$ cat src/rtl/multi_led_blinker_pkg.sv
// multi_led_blinker_pkg
// Shared definitions for the multi-LED blinker:
//   mode_e      - display mode encoding (SINGLE / ALL / CHASE)
//   chan_width  - bit width of the channel index for a given LED count
//   lfsr_taps   - maximal-length tap mask for a Fibonacci XNOR LFSR, widths 3..32
package multi_led_blinker_pkg;

    typedef enum logic [1:0] {
        MODE_SINGLE = 2'd0,
        MODE_ALL    = 2'd1,
        MODE_CHASE  = 2'd2
    } mode_e;

    function automatic int chan_width(input int n);
        return (n > 2) ? $clog2(n) : 1;
    endfunction

    // Bit k-1 set for tap k (1-based tap numbering of the classic XNOR tap table).
    function automatic logic [31:0] lfsr_taps(input int width);
        logic [31:0] t;
        case (width)
            3:       t = 32'h0000_0006;
            4:       t = 32'h0000_000C;
            5:       t = 32'h0000_0014;
            6:       t = 32'h0000_0030;
            7:       t = 32'h0000_0060;
            8:       t = 32'h0000_00B8;
            9:       t = 32'h0000_0110;
            10:      t = 32'h0000_0240;
            11:      t = 32'h0000_0500;
            12:      t = 32'h0000_0829;
            13:      t = 32'h0000_100D;
            14:      t = 32'h0000_2015;
            15:      t = 32'h0000_6000;
            16:      t = 32'h0000_D008;
            17:      t = 32'h0001_2000;
            18:      t = 32'h0002_0400;
            19:      t = 32'h0004_0023;
            20:      t = 32'h0009_0000;
            21:      t = 32'h0014_0000;
            22:      t = 32'h0030_0000;
            23:      t = 32'h0042_0000;
            24:      t = 32'h00E1_0000;
            25:      t = 32'h0120_0000;
            26:      t = 32'h0200_0023;
            27:      t = 32'h0400_0013;
            28:      t = 32'h0900_0000;
            29:      t = 32'h1400_0000;
            30:      t = 32'h2000_0029;
            31:      t = 32'h4800_0000;
            32:      t = 32'h8020_0003;
            default: t = 32'h0000_0000;
        endcase
        return t;
    endfunction

endpackage

$ cat src/rtl/multi_led_blinker_debounce.sv
// switch_debounce
// Two-flop synchroniser followed by a stability filter for one raw push-button.
//   i_Clk     - system clock
//   i_Rst_L   - synchronous active-low reset
//   i_Switch  - raw (asynchronous, bouncy) switch level
//   o_Switch  - debounced level
//   o_Release - one-cycle pulse, registered, when the debounced level falls 1->0
module switch_debounce #(
    parameter int DEBOUNCE_LIMIT = 250000
) (
    input  logic i_Clk,
    input  logic i_Rst_L,
    input  logic i_Switch,
    output logic o_Switch,
    output logic o_Release
);

    localparam int              CNT_W    = $clog2(DEBOUNCE_LIMIT);
    localparam logic [CNT_W-1:0] CNT_LAST = CNT_W'(DEBOUNCE_LIMIT - 1);

    logic             meta_q, sync_q;
    logic [CNT_W-1:0] cnt_q, cnt_d;
    logic             lvl_q, lvl_d;
    logic             rel_q, rel_d;

    // The counter only runs while the synchronised input disagrees with the
    // accepted level; any agreeing sample restarts the qualification window.
    always_comb begin
        cnt_d = '0;
        lvl_d = lvl_q;
        if (sync_q != lvl_q) begin
            if (cnt_q == CNT_LAST) begin
                lvl_d = sync_q;
            end else begin
                cnt_d = cnt_q + CNT_W'(1);
            end
        end
        rel_d = lvl_q & ~lvl_d;
    end

    always_ff @(posedge i_Clk) begin
        if (!i_Rst_L) begin
            meta_q <= 1'b0;
            sync_q <= 1'b0;
            cnt_q  <= '0;
            lvl_q  <= 1'b0;
            rel_q  <= 1'b0;
        end else begin
            meta_q <= i_Switch;
            sync_q <= meta_q;
            cnt_q  <= cnt_d;
            lvl_q  <= lvl_d;
            rel_q  <= rel_d;
        end
    end

    assign o_Switch  = lvl_q;
    assign o_Release = rel_q;

endmodule

$ cat src/rtl/multi_led_blinker.sv
// multi_led_blinker
// Drives NUM_LEDS LEDs from an LFSR-paced blink tick; two debounced buttons
// step the active channel and the display mode (SINGLE, ALL, CHASE).
//   i_Clk      - system clock
//   i_Rst_L    - synchronous active-low reset
//   i_Switch_1 - raw button, steps channel on release (SINGLE/ALL only)
//   i_Switch_2 - raw button, steps mode on release
//   o_LED      - registered LED drive, 1 = on
//   o_Channel  - current channel index
//   o_Mode     - current mode (0 SINGLE, 1 ALL, 2 CHASE)
module multi_led_blinker
    import multi_led_blinker_pkg::*;
#(
    parameter int NUM_LEDS       = 4,
    parameter int LFSR_WIDTH     = 22,
    parameter int DEBOUNCE_LIMIT = 250000
) (
    input  logic                            i_Clk,
    input  logic                            i_Rst_L,
    input  logic                            i_Switch_1,
    input  logic                            i_Switch_2,
    output logic [NUM_LEDS-1:0]             o_LED,
    output logic [chan_width(NUM_LEDS)-1:0] o_Channel,
    output logic [1:0]                      o_Mode
);

    localparam int                    CW       = chan_width(NUM_LEDS);
    localparam logic [31:0]           TAPS_ALL = lfsr_taps(LFSR_WIDTH);
    localparam logic [LFSR_WIDTH-1:0] TAPS     = TAPS_ALL[LFSR_WIDTH-1:0];
    localparam logic [CW-1:0]         LAST_CH  = CW'(NUM_LEDS - 1);

    logic [LFSR_WIDTH-1:0] lfsr_q, lfsr_d;
    logic                  tick;
    logic                  rel1, rel2;
    logic [1:0]            sw_level_unused;
    mode_e                 mode_q, mode_d;
    logic [CW-1:0]         chan_q, chan_d, chan_inc;
    logic                  tog_q, tog_d;
    logic [NUM_LEDS-1:0]   led_q, led_d;

    switch_debounce #(.DEBOUNCE_LIMIT(DEBOUNCE_LIMIT)) u_sw1 (
        .i_Clk     (i_Clk),
        .i_Rst_L   (i_Rst_L),
        .i_Switch  (i_Switch_1),
        .o_Switch  (sw_level_unused[0]),
        .o_Release (rel1)
    );

    switch_debounce #(.DEBOUNCE_LIMIT(DEBOUNCE_LIMIT)) u_sw2 (
        .i_Clk     (i_Clk),
        .i_Rst_L   (i_Rst_L),
        .i_Switch  (i_Switch_2),
        .o_Switch  (sw_level_unused[1]),
        .o_Release (rel2)
    );

    // XNOR feedback makes all-zeros a legal start state; the tick marks the
    // cycle in which the register is about to come back round to all-zeros.
    assign lfsr_d   = {lfsr_q[LFSR_WIDTH-2:0], ~^(lfsr_q & TAPS)};
    assign tick     = (lfsr_d == '0);
    assign chan_inc = (chan_q == LAST_CH) ? '0 : chan_q + CW'(1);

    always_comb begin
        mode_d = mode_q;
        chan_d = chan_q;
        tog_d  = tog_q;
        // Decisions use the current mode, so a tick landing on the switch
        // into CHASE does not advance, and Switch_1 sees the old mode.
        if (tick) begin
            tog_d = ~tog_q;
            if (mode_q == MODE_CHASE) chan_d = chan_inc;
        end
        if (rel1 && mode_q != MODE_CHASE) chan_d = chan_inc;
        if (rel2) begin
            tog_d = 1'b0;
            case (mode_q)
                MODE_SINGLE: mode_d = MODE_ALL;
                MODE_ALL:    mode_d = MODE_CHASE;
                default:     mode_d = MODE_SINGLE;
            endcase
        end

        led_d = '0;
        case (mode_q)
            MODE_ALL:   led_d = {NUM_LEDS{tog_q}};
            MODE_CHASE: led_d[chan_q] = 1'b1;
            default:    led_d[chan_q] = tog_q;
        endcase
    end

    always_ff @(posedge i_Clk) begin
        if (!i_Rst_L) begin
            lfsr_q <= '0;
            tog_q  <= 1'b0;
            chan_q <= '0;
            mode_q <= MODE_SINGLE;
            led_q  <= '0;
        end else begin
            lfsr_q <= lfsr_d;
            tog_q  <= tog_d;
            chan_q <= chan_d;
            mode_q <= mode_d;
            led_q  <= led_d;
        end
    end

    assign o_LED     = led_q;
    assign o_Channel = chan_q;
    assign o_Mode    = mode_q;

endmodule

$ cat config.mk
export PLATFORM = asap7
export DESIGN_NAME = multi_led_blinker
export DESIGN_NICKNAME = d
export VERILOG_FILES = /design/src/rtl/multi_led_blinker_pkg.sv /design/src/rtl/multi_led_blinker_debounce.sv /design/src/rtl/multi_led_blinker.sv
export SDC_FILE = /design/constraint.sdc
export NUM_CORES = 1
export LEC_CHECK = 0
export BUFFER_PORTS_ARGS = -buffer_cell BUFx2_ASAP7_75t_R
export CAP_MARGIN = 20
export CORE_MARGIN = 1.2
export CORE_UTILIZATION = 45
export CORNER = BC
export DETAILED_ROUTE_END_ITERATION = 10
export PLACE_DENSITY = 0.66
export SYNTH_ARGS = -nofsm -noshare
export SYNTH_HDL_FRONTEND = slang
export SYNTH_SLANG_ARGS = --single-unit
export TNS_END_PERCENT = 50
$ cat constraint.sdc
# times in ps, capacitances in fF
create_clock -name i_Clk -period 200 [get_ports i_Clk]
set_input_delay 0 -clock i_Clk [delete_from_list [all_inputs] [get_ports i_Clk]]
set_output_delay 0 -clock i_Clk [all_outputs]
set_load 1 [all_outputs]
==> impl_metrics.py, run 1 <==
metrics = {
    "finish": {
        "layout.cells.most_common": "DFFHQNx1",
        "fill_cells": 469,
        "nets": 357,
        "multi_input_area_um2": 19.1,
        "seqCellArea_um2": 21.9,
        "layout_common_cells": "74 x DFFHQNx1, 34 x AND3x1, 31 x NAND2x1, 31 x BUFx2, 29 x NOR2x1",
        "antenna_cells": 0,
        "finalNonFillerCells": 428,
        "final_cell_area_um2": 50.6,
        "syn_to_final_growth_pct": 18.6,
        "final_layout_size_suffix_gt1_share_pct": 30.4,
    },
    "routing": {
        "finalWirelength_um": 580,
        "routed-via-count": 2541,
        "wire_per_inst_um": 1.36,
        "viasPerCell": 5.94,
        "drtIter0Drc": 65,
        "ant_nets": 0,
        "route.detailed.drc": 0,
        "drt_pass1_iterations": 2,
    },
    "placement": {
        "place_ws_ps": -2.92,
        "dp_hpwl_um": 400,
        "numPortBuffers": 11,
        "gp_congestion": 0.530,
        "place_area_um2": 47.1,
        "dp.cells": 401,
    },
    "worst_setup_path": {
        "start_kind": "register",
        "crit_type": "reg2reg",
        "worstReg2RegStart": "u_sw2.cnt_q[4]",
        "arrival_ps": 240,
        "end_kind": "register",
        "ff2ff_setup_slack_ps": -0.04,
        "crit_fanout": 4,
        "worst_ep_required_time_ps": 240,
        "crit_start": "u_sw2.cnt_q[4]",
        "reg2reg_to": "u_sw2.cnt_q[15]",
        "rr_worst_depth": 5,
        "crit_path_end": "u_sw2.cnt_q[15]",
    },
    "sta": {
        "rsz0062_at_grt": "yes",
        "worstMarginPinSlew_ps": 70.9,
        "slew_headroom_pct": 77.8,
        "fmax_mhz": 5000,
        "fin_crit_ps": 200,
        "skew_ps": 5.40,
        "setup_violations": 1,
        "slew_violations": 0,
        "min_period_over_period_pct": 100,
        "setup_ws_ps": -0.0438,
        "hold_viol": 0,
    },
    "cts": {
        "insertion_delay_ps": 50,
        "cts_buffers": 9,
        "postCtsSetupBuffers": 0,
        "clkTransAtPathRegs_ps": 31,
        "cts_max_path_buffers": 2,
        "cts.htree.levels": 3,
        "clockRootBuffer": "BUFx2",
        "clkSinkCount": 75,
        "cts_tree": "built",
    },
    "status": {
        "violations": "negative setup slack",
        "status": "complete, but fails checks",
    },
    "yosys": {
        "syn_inst": 304,
        "ys_ff_latch": 75,
        "syn-num-nets": 308,
        "yosysSeqAreaShare_pct": 51.3,
        "yosys_warnings": 1,
        "syn_area_um2": 42.6,
        "syn_area_per_cell_um2": 0.140,
        "ys_types": 25,
    },
    "grt": {
        "grt_max_degree": 25,
        "overflow": 0,
        "first_global_vias": 2413,
        "grt_usage_pct": 5.08,
        "grt_pass1_wl_um": 1010,
    },
    "floorplanning": {
        "die-area_um2": 147,
        "core-area_um2": 91.3,
        "die_h_um": 12.1,
        "dieWidth_um": 12.1,
        "ios": 12,
        "initial_core_util_pct": 46.7,
        "rows": 35,
    },
    "power_and_ir_drop": {
        "ir_drop_mv": 8.11,
        "power_density_nw_per_um2": 20600,
        "power.total_mw": 1.04,
        "leakage_nw": 32.3,
    },
    "run": {
        "cap_violations": 0,
    },
    "worst_hold_path": {
        "hp-class": "in2reg",
    },
}
==> worst max-delay path: stages, from the launching register on <==
cell and delay (ps):
DFFHQNx1 42, OR5x1 37, OR4x2 36, OR5x1 36, XOR2x2 28, AND2x4 13
==> worst min path at each step <==
stage / startpoint / endpoint / slack, ps / cells after the start
2_1_floorplan: i_Switch_1 / u_sw1.meta_q / 2 / 1
3_3_place_gp: i_Switch_1 / u_sw1.meta_q / 14 / 2
3_5_place_dp: i_Switch_1 / u_sw1.meta_q / 14 / 2
4_1_cts: i_Switch_1 / u_sw1.meta_q / 5 / 6
5_1_grt: i_Switch_1 / u_sw1.meta_q / 4 / 6
6_report: i_Rst_L / o_Mode[0] / 6 / 5
==> routing by layer <==
metal	track usage (%)	vias to the layer above	wire (um)
M7	0	-	0
M6	0	0	0
M5	1.13	0	8
M4	2.27	13	28
M3	9.84	64	279
M2	11.6	1343	263
M1	-	1121	-
==> cell families (layout without fill, tap and decap cells) <==
logic type                after synthesis  in the layout  synth area share (%)
and+or+nand+nor                       165            165                  35.1
DFF                                    75             75                  51.3
buffers and inverters                  33             87                  4.00
AOI/OAI and AO/OA                      19             19                  5.06
xor gates and xnor gates               12             12                  4.51
==> cell usage after synthesis, drive strengths merged <==
library cell	number	share of area, %
NAND2	31	6.4
AND3	35	7.2
OR5	4	1.1
INV	24	2.5
AND2	17	3.6
AO32	4	1.1
AND4	12	2.9
OA21	2	0.48
AND5	2	0.55
OR3	18	3.7
OR2	9	1.8
XNOR2	2	0.75
NOR2	29	5.9
OR4	8	1.9
DFFHQN	75	51
OA211	2	0.55
AOI21	2	0.55
XOR2	10	3.8
AOI211	1	0.41
BUF	9	1.5
AO21	3	0.62
OAI21	5	1.4
==> registers in the layout (all words and copies together) (netlist names) <==
signal and cells:
lfsr_q 22, u_sw1.cnt_q 18, u_sw2.cnt_q 18, o_LED 4, o_Channel 2, o_Mode 2, tog_q 1, u_sw1.meta_q 1
u_sw1.o_Release 1, u_sw1.o_Switch 1, u_sw1.sync_q 1, u_sw2.meta_q 1, u_sw2.o_Release 1, u_sw2.o_Switch 1, u_sw2.sync_q 1
==> cell type report <==
class                   count  area share (%)
well taps                  70            4.03
inverters                  24            2.07
clock buffers              11            3.03
repair buffers             47            7.61
multi-input cells         196            37.7
clock inverters             5            2.28
flip-flops and latches     75            43.3
==> stage by stage <==
step	util [%]	hold WS (ps)	setup TNS, ps
final	55.4	6.14	-0.0438
after floorplan	-	2.15	-86.6
after global placement	51.6	13.8	-5.61
after global routing	55.4	3.70	-12.6
after detailed placement	51.6	14.0	-8.04
after CTS	55.4	4.55	-0.716
==> what timing repair did <==
item / CTS / global route
hold endpoints to repair: 16 / 0
hold buffers: 11 / 0
endpoints found under the setup margin: 3 / 4
pin swaps: 3 / 0
resized for setup: 0 / 1
==> power by group <==
group | internal, mW | switching (mW)
combinational | 0.0111 | 0.0133
sequential | 0.565 | 0.00238
clock | 0.218 | 0.234
Note: power is estimated with default switching activity, not from simulation.
==> run 2, diff against run 1 <==
- BUFFER_PORTS_ARGS: -buffer_cell BUFx2_ASAP7_75t_R -> not set
- CAP_MARGIN: 20 -> not set
- DONT_BUFFER_PORTS: not set -> 1
- PLACE_DENSITY: 0.66 -> not set
==> impl_metrics.py, run 2 (same netlist as run 1, synthesis figures left out) <==
metrics = {
    "worst_setup_path": {
        "arrival_ps": 244,
        "reg2reg_to": "u_sw2.cnt_q[15]",
        "critPathTopFamily": "simple AND/OR/NAND/NOR gates",
        "crit_type": "reg2reg",
        "crit_start": "u_sw2.cnt_q[3]",
        "rr_worst_depth": 5,
        "cp_common_cell": "OR5x1",
        "crit_chain": "OR5x1 -> OR4x2 -> OR5x1 -> XOR2x2 -> AND2x4",
        "critPathMaxStageDelay_ps": 44,
        "end_kind": "register",
        "worst_ep_required_time_ps": 241,
        "worstReg2RegStart": "u_sw2.cnt_q[3]",
        "ff2ff_setup_slack_ps": -3,
        "slowest_stage": "DFFHQNx1",
        "crit_fanout": 4,
        "start_kind": "register",
        "critical_path_buf_inv_count": 0,
    },
    "floorplanning": {
        "core-area_um2": 91.3,
        "dieWidth_um": 12.1,
        "ios": 12,
        "die_h_um": 12.1,
        "die-area_um2": 147,
        "initial_core_util_pct": 46.7,
        "rows": 35,
    },
    "routing": {
        "finalWirelength_um": 593,
        "wire_per_inst_um": 1.40,
        "ant_nets": 0,
        "routed-via-count": 2604,
        "drtIter0Drc": 77,
        "route.detailed.drc": 0,
        "drt_pass1_iterations": 4,
        "viasPerCell": 6.14,
    },
    "cts": {
        "clockRootBuffer": "BUFx2",
        "cts_tree": "built",
        "clkTransAtPathRegs_ps": 34,
        "cts.htree.levels": 3,
        "cts_buffers": 9,
        "insertion_delay_ps": 49,
        "cts_max_path_buffers": 2,
        "clkSinkCount": 75,
    },
    "power_and_ir_drop": {
        "ir_drop_mv": 7.43,
        "power_density_nw_per_um2": 23200,
        "leakage_nw": 33.5,
    },
    "sta": {
        "hold_slack_ps": 5.16,
        "slew_violations": 0,
        "setup_tns_ps": -4.56,
        "slew_headroom_pct": 76.0,
        "fmax_mhz": 4920,
        "hold_viol": 0,
        "min_period_over_period_pct": 102,
        "setup_violations": 2,
        "fin_crit_ps": 203,
        "rsz0062_at_grt": "yes",
        "setup_ws_ps": -3.34,
        "worstMarginPinSlew_ps": 76.7,
        "skew_ps": 4.79,
    },
    "finish": {
        "layout.cells.most_common": "DFFHQNx1",
        "finalNonFillerCells": 424,
        "nets": 353,
        "layout_common_cells": "74 x DFFHQNx1, 33 x AND3x1, 31 x NAND2x1",
        "final_cell_area_um2": 50.8,
        "syn_to_final_growth_pct": 19.1,
        "largest_reg_flops": 22,
        "top_regs": "lfsr_q x22, u_sw1.cnt_q x18, u_sw2.cnt_q x18",
        "antenna_cells": 0,
        "regMostFlops": "lfsr_q",
        "final_layout_size_suffix_gt1_share_pct": 29.9,
    },
    "grt": {
        "grt_max_degree": 27,
        "grt_pass1_wl_um": 1060,
        "overflow": 0,
        "grt_usage_pct": 5.35,
        "first_global_vias": 2491,
    },
    "placement": {
        "dp_hpwl_um": 406,
        "place_area_um2": 46.4,
        "place_ws_ps": -2.97,
        "dp.cells": 391,
        "numPortBuffers": 0,
        "gp_congestion": 0.524,
    },
    "worst_hold_path": {
        "hp-class": "in2reg",
        "hp-start": "i_Rst_L",
        "holdPathStages": 5,
        "min_to": "u_sw2.cnt_q[3]",
    },
    "status": {
        "status": "complete, but fails checks",
        "violations": "negative setup slack",
    },
    "run": {
        "cap_violations": 0,
    },
}
run 2: worst max-delay path by stage:
| stage | endpoint | slack (ps) | depth (start not counted) |
|---|---|---|---|
| finish | u_sw2.cnt_q[15] | -3 | 5 |
| global route | u_sw2.cnt_q[15] | -8 | 5 |
| CTS | u_sw2.cnt_q[14] | -0.4 | 6 |
| detailed placement | u_sw2.cnt_q[17] | -3 | 5 |
| global placement | u_sw2.cnt_q[15] | -3 | 5 |
| floorplan | u_sw2.cnt_q[15] | -23 | 5 |
run 2: power breakdown:
group	internal [mW]	switching [mW]
clock network	0.345	0.241
logic	0.0114	0.0134
registers	0.565	0.00240
total	0.921	0.256
run 2: area by class of cell:
cell class,count,area [um2]
fill,472,40.5
sequential,75,21.9
multi-input combinational,196,19.1
timing repair buffer,43,3.72
clock buffer,13,2.41
tap,70,2.04
inverter,24,1.05
clock inverter,3,0.598
run 2: worst register-to-register path, delay by kind of cell, from the launching register on:
kind / cells / stage delay (ps)
simple gates: 4 / 124
flops: 1 / 44
xor+xnor: 1 / 28
run 2: stage by stage:
step           utilization (%)  power (mW)
2_1_floorplan                -       0.606
3_3_place_gp              50.8       0.606
3_5_place_dp              50.8       0.606
4_1_cts                   55.4        1.18
5_1_grt                   55.6        1.20
6_report                  55.6        1.18
run 2: routing by layer:
metal	up-vias	track usage (%)	routed length, um
M1	1113	-	-
M2	1397	13.2	277
M3	78	9.62	274
M4	16	1.47	27
M5	0	2.07	14
M6	0	0	0
M7	-	0	0
run 2: what timing repair did:
item,CTS,global route
resized for setup,0,5
hold buffers,15,0
pin swaps,3,2
endpoints found under the hold margin,73,0
setup buffers,1,1
endpoints found under the setup margin,3,16
==> run 3, diff against run 2 <==
- CTS_BUF_LIST: not set -> BUFx4_ASAP7_75t_R BUFx8_ASAP7_75t_R
- SETUP_SLACK_MARGIN: not set -> 20.0
- SYNTH_HIERARCHICAL: not set -> 1
- SYNTH_MINIMUM_KEEP_SIZE: not set -> 0
==> impl_metrics.py, run 3 <==
metrics = {
    "sta": {
        "fmax_mhz": 5610,
        "skew_ps": 3.57,
        "slew_violations": 0,
        "hold_viol": 0,
        "fin_crit_ps": 178,
        "setup_ws_ps": 21.7,
        "rsz0062_at_grt": "yes",
        "setup_violations": 0,
        "setup_tns_ps": 0,
        "worstMarginPinSlew_ps": 90.5,
        "min_period_over_period_pct": 89.2,
        "slew_headroom_pct": 71.7,
    },
    "worst_setup_path": {
        "worst_ep_required_time_ps": 240,
        "crit_fanout": 5,
        "crit_start": "u_sw1/cnt_q[10]",
        "rr_worst_depth": 4,
        "critPathTopFamily": "simple AND/OR/NAND/NOR gates",
        "crit_path_end": "u_sw1/cnt_q[16]",
        "start_kind": "register",
        "arrival_ps": 218,
        "slowest_stage": "DFFHQNx1",
        "ff2ff_setup_slack_ps": 22,
        "crit_chain": "OR4x1 -> OR5x1 -> OAI21x1 -> AND3x2",
        "critPathMaxStageDelay_ps": 52,
        "crit_type": "reg2reg",
        "crit_cells": 4,
        "worstReg2RegStart": "u_sw1/cnt_q[10]",
        "reg2reg_to": "u_sw1/cnt_q[16]",
        "critical_path_buf_inv_count": 0,
        "end_kind": "register",
    },
    "grt": {
        "grt_max_degree": 17,
        "grt_pass1_wl_um": 1060,
        "overflow": 0,
        "first_global_vias": 2415,
        "grt_usage_pct": 5.24,
    },
    "floorplanning": {
        "initial_core_util_pct": 46.6,
        "die-area_um2": 154,
        "dieWidth_um": 12.4,
        "core-area_um2": 96.6,
        "die_h_um": 12.4,
        "ios": 12,
        "rows": 36,
    },
    "worst_hold_path": {
        "hp-class": "in2reg",
    },
    "placement": {
        "numPortBuffers": 0,
        "gp_congestion": 0.519,
        "place_ws_ps": 16.1,
        "dp_hpwl_um": 429,
    },
    "yosys": {
        "synth.most_common_cell": "DFFHQNx1",
        "synth.largest_area_cell": "DFFHQNx1",
        "synth.area.top_cells": "DFFHQNx1 49%, NOR2x1 4.5%, AND3x1 4.1%",
        "ys.flop_type": "DFFHQNx1",
        "synthArstFlopShare_pct": 0,
        "yosysSeqAreaShare_pct": 48.6,
        "syn_area_um2": 45.0,
        "yosys_warnings": 34,
        "ys_types": 33,
        "ys_ff_latch": 75,
        "syn_area_per_cell_um2": 0.147,
        "syn-num-nets": 309,
        "synthTopCellsByCount": "75 x DFFHQNx1, 27 x INVx1, 23 x NOR2x1",
        "syn_inst": 305,
        "synth_top_area_share_pct": 48.6,
    },
    "power_and_ir_drop": {
        "ir_drop_mv": 6.13,
        "combPwrFrac_pct": 2.7,
        "clkPwrFrac_pct": 38.7,
        "leakage_nw": 31.0,
        "netSwitchingFraction_pct": 26.2,
        "pwr-share-seq_pct": 58.6,
        "p_int_uw": 713,
        "switching_power_uw": 253,
        "power_density_nw_per_um2": 19000,
    },
    "finish": {
        "layout.cells.most_common": "DFFHQNx1",
        "largest_reg_flops": 22,
        "antenna_cells": 0,
        "regMostFlops": "lfsr_q",
        "nets": 339,
        "top_regs": "lfsr_q x22, u_sw1/cnt_q x18, u_sw2/cnt_q x18",
        "layout_common_cells": "71 x DFFHQNx1, 27 x INVx1, 23 x NOR2x1",
        "syn_to_final_growth_pct": 13.1,
        "fill_cells": 458,
        "final_layout_size_suffix_gt1_share_pct": 35.3,
        "utilization_pct": 52.7,
    },
    "routing": {
        "wl_m2_um": 289,
        "drt_pass1_iterations": 3,
        "viasPerCell": 6.32,
        "finalWirelength_um": 639,
        "dr_wl_m4_um": 39,
        "routed-via-count": 2602,
        "ant_nets": 0,
        "highest_layer": "M5",
        "route.detailed.drc": 0,
        "drtIter0Drc": 79,
        "wire_per_inst_um": 1.55,
        "wl_m3_um": 299,
    },
    "run": {
        "cap_violations": 0,
    },
    "cts": {
        "clkSinkCount": 75,
        "clockRootBuffer": "BUFx4",
        "cts.htree.levels": 3,
        "clkTransAtPathRegs_ps": 22,
        "cts_max_path_buffers": 2,
        "cts_tree": "built",
        "cts_buffers": 9,
        "insertion_delay_ps": 48,
    },
    "status": {
        "status": "finished, final reports clean",
    },
}
-- run 3: power groups by stage --
stage | registers (mW) | clock network [mW] | logic, mW
after floorplan | 0.589 | 0 | 0.0162
after global placement | 0.589 | 0 | 0.0167
after detailed placement | 0.589 | 0 | 0.0167
after CTS | 0.566 | 0.379 | 0.0253
after global routing | 0.566 | 0.394 | 0.0273
final | 0.566 | 0.373 | 0.0259
-- run 3: cell type report --
type | instances | area (um2) | share of cell area (%)
sequential | 75 | 21.9 | 43.1
multi-input combinational | 191 | 20.9 | 41.1
timing repair buffer | 29 | 2.38 | 4.67
tap | 72 | 2.10 | 4.13
clock inverter | 7 | 1.34 | 2.64
inverter | 29 | 1.30 | 2.55
clock buffer | 9 | 0.919 | 1.81
-- run 3: layer usage --
layer | vias to the layer above | GRT usage (%)
M1 | 1111 | -
M2 | 1414 | 12.4
M3 | 66 | 9.86
M4 | 11 | 1.70
M5 | 0 | 1.76
M6 | 0 | 0
M7 | - | 0
-- run 3: worst min path at each step --
stage / depth (start not counted) / endpoint / slack (ps) / startpoint
finish: 4 / o_LED[2] / 3 / i_Rst_L
CTS: 4 / o_LED[2] / 3 / i_Rst_L
global placement: 1 / u_sw2/meta_q / 2 / i_Switch_2
detailed placement: 1 / u_sw1/meta_q / 2 / i_Switch_1
floorplan: 1 / u_sw1/o_Release / 0.7 / i_Rst_L
global route: 4 / o_LED[2] / 3 / i_Rst_L
-- run 3: repair_timing --
action / CTS / global route
pin swaps: 0 / 4
hold endpoints to repair: 32 / 0
endpoints found under the setup margin: 4 / 12
cloned: 0 / 1
resized for setup: 1 / 5
setup buffers: 0 / 5
hold buffers: 15 / 0
-- run 3: metrics by stage --
step | total power [mW] | std cells | instance area [um2] | hold slack, ps
after global routing | 0.987 | 412 | 50.9 | 2.66
after CTS | 0.971 | 406 | 50.1 | 3.22
after detailed placement | 0.606 | 375 | 46.7 | 2.31
after global placement | 0.606 | 375 | 46.7 | 2.27
final | 0.965 | 412 | 50.9 | 2.69
after floorplan | 0.605 | 305 | 45.0 | 0.674
-- run 3: kinds of logic (layout without fill, tap and decap cells) --
kind of cell	count (synthesis)	count (layout)	share of synthesized area, %
DFF	75	75	48.6
AOI/OAI and AO/OA	43	44	12.4
and+or+nand+nor	134	134	28.9
buffers and inverters	40	74	5.45
xor gates and xnor gates	13	13	4.70
-- run 3: worst reg2reg max path: stages, from the launching register on --
cell and delay (ps):
DFFHQNx1 52, OR4x1 39, OR5x1 46, OAI21x1 13
AND3x2 21
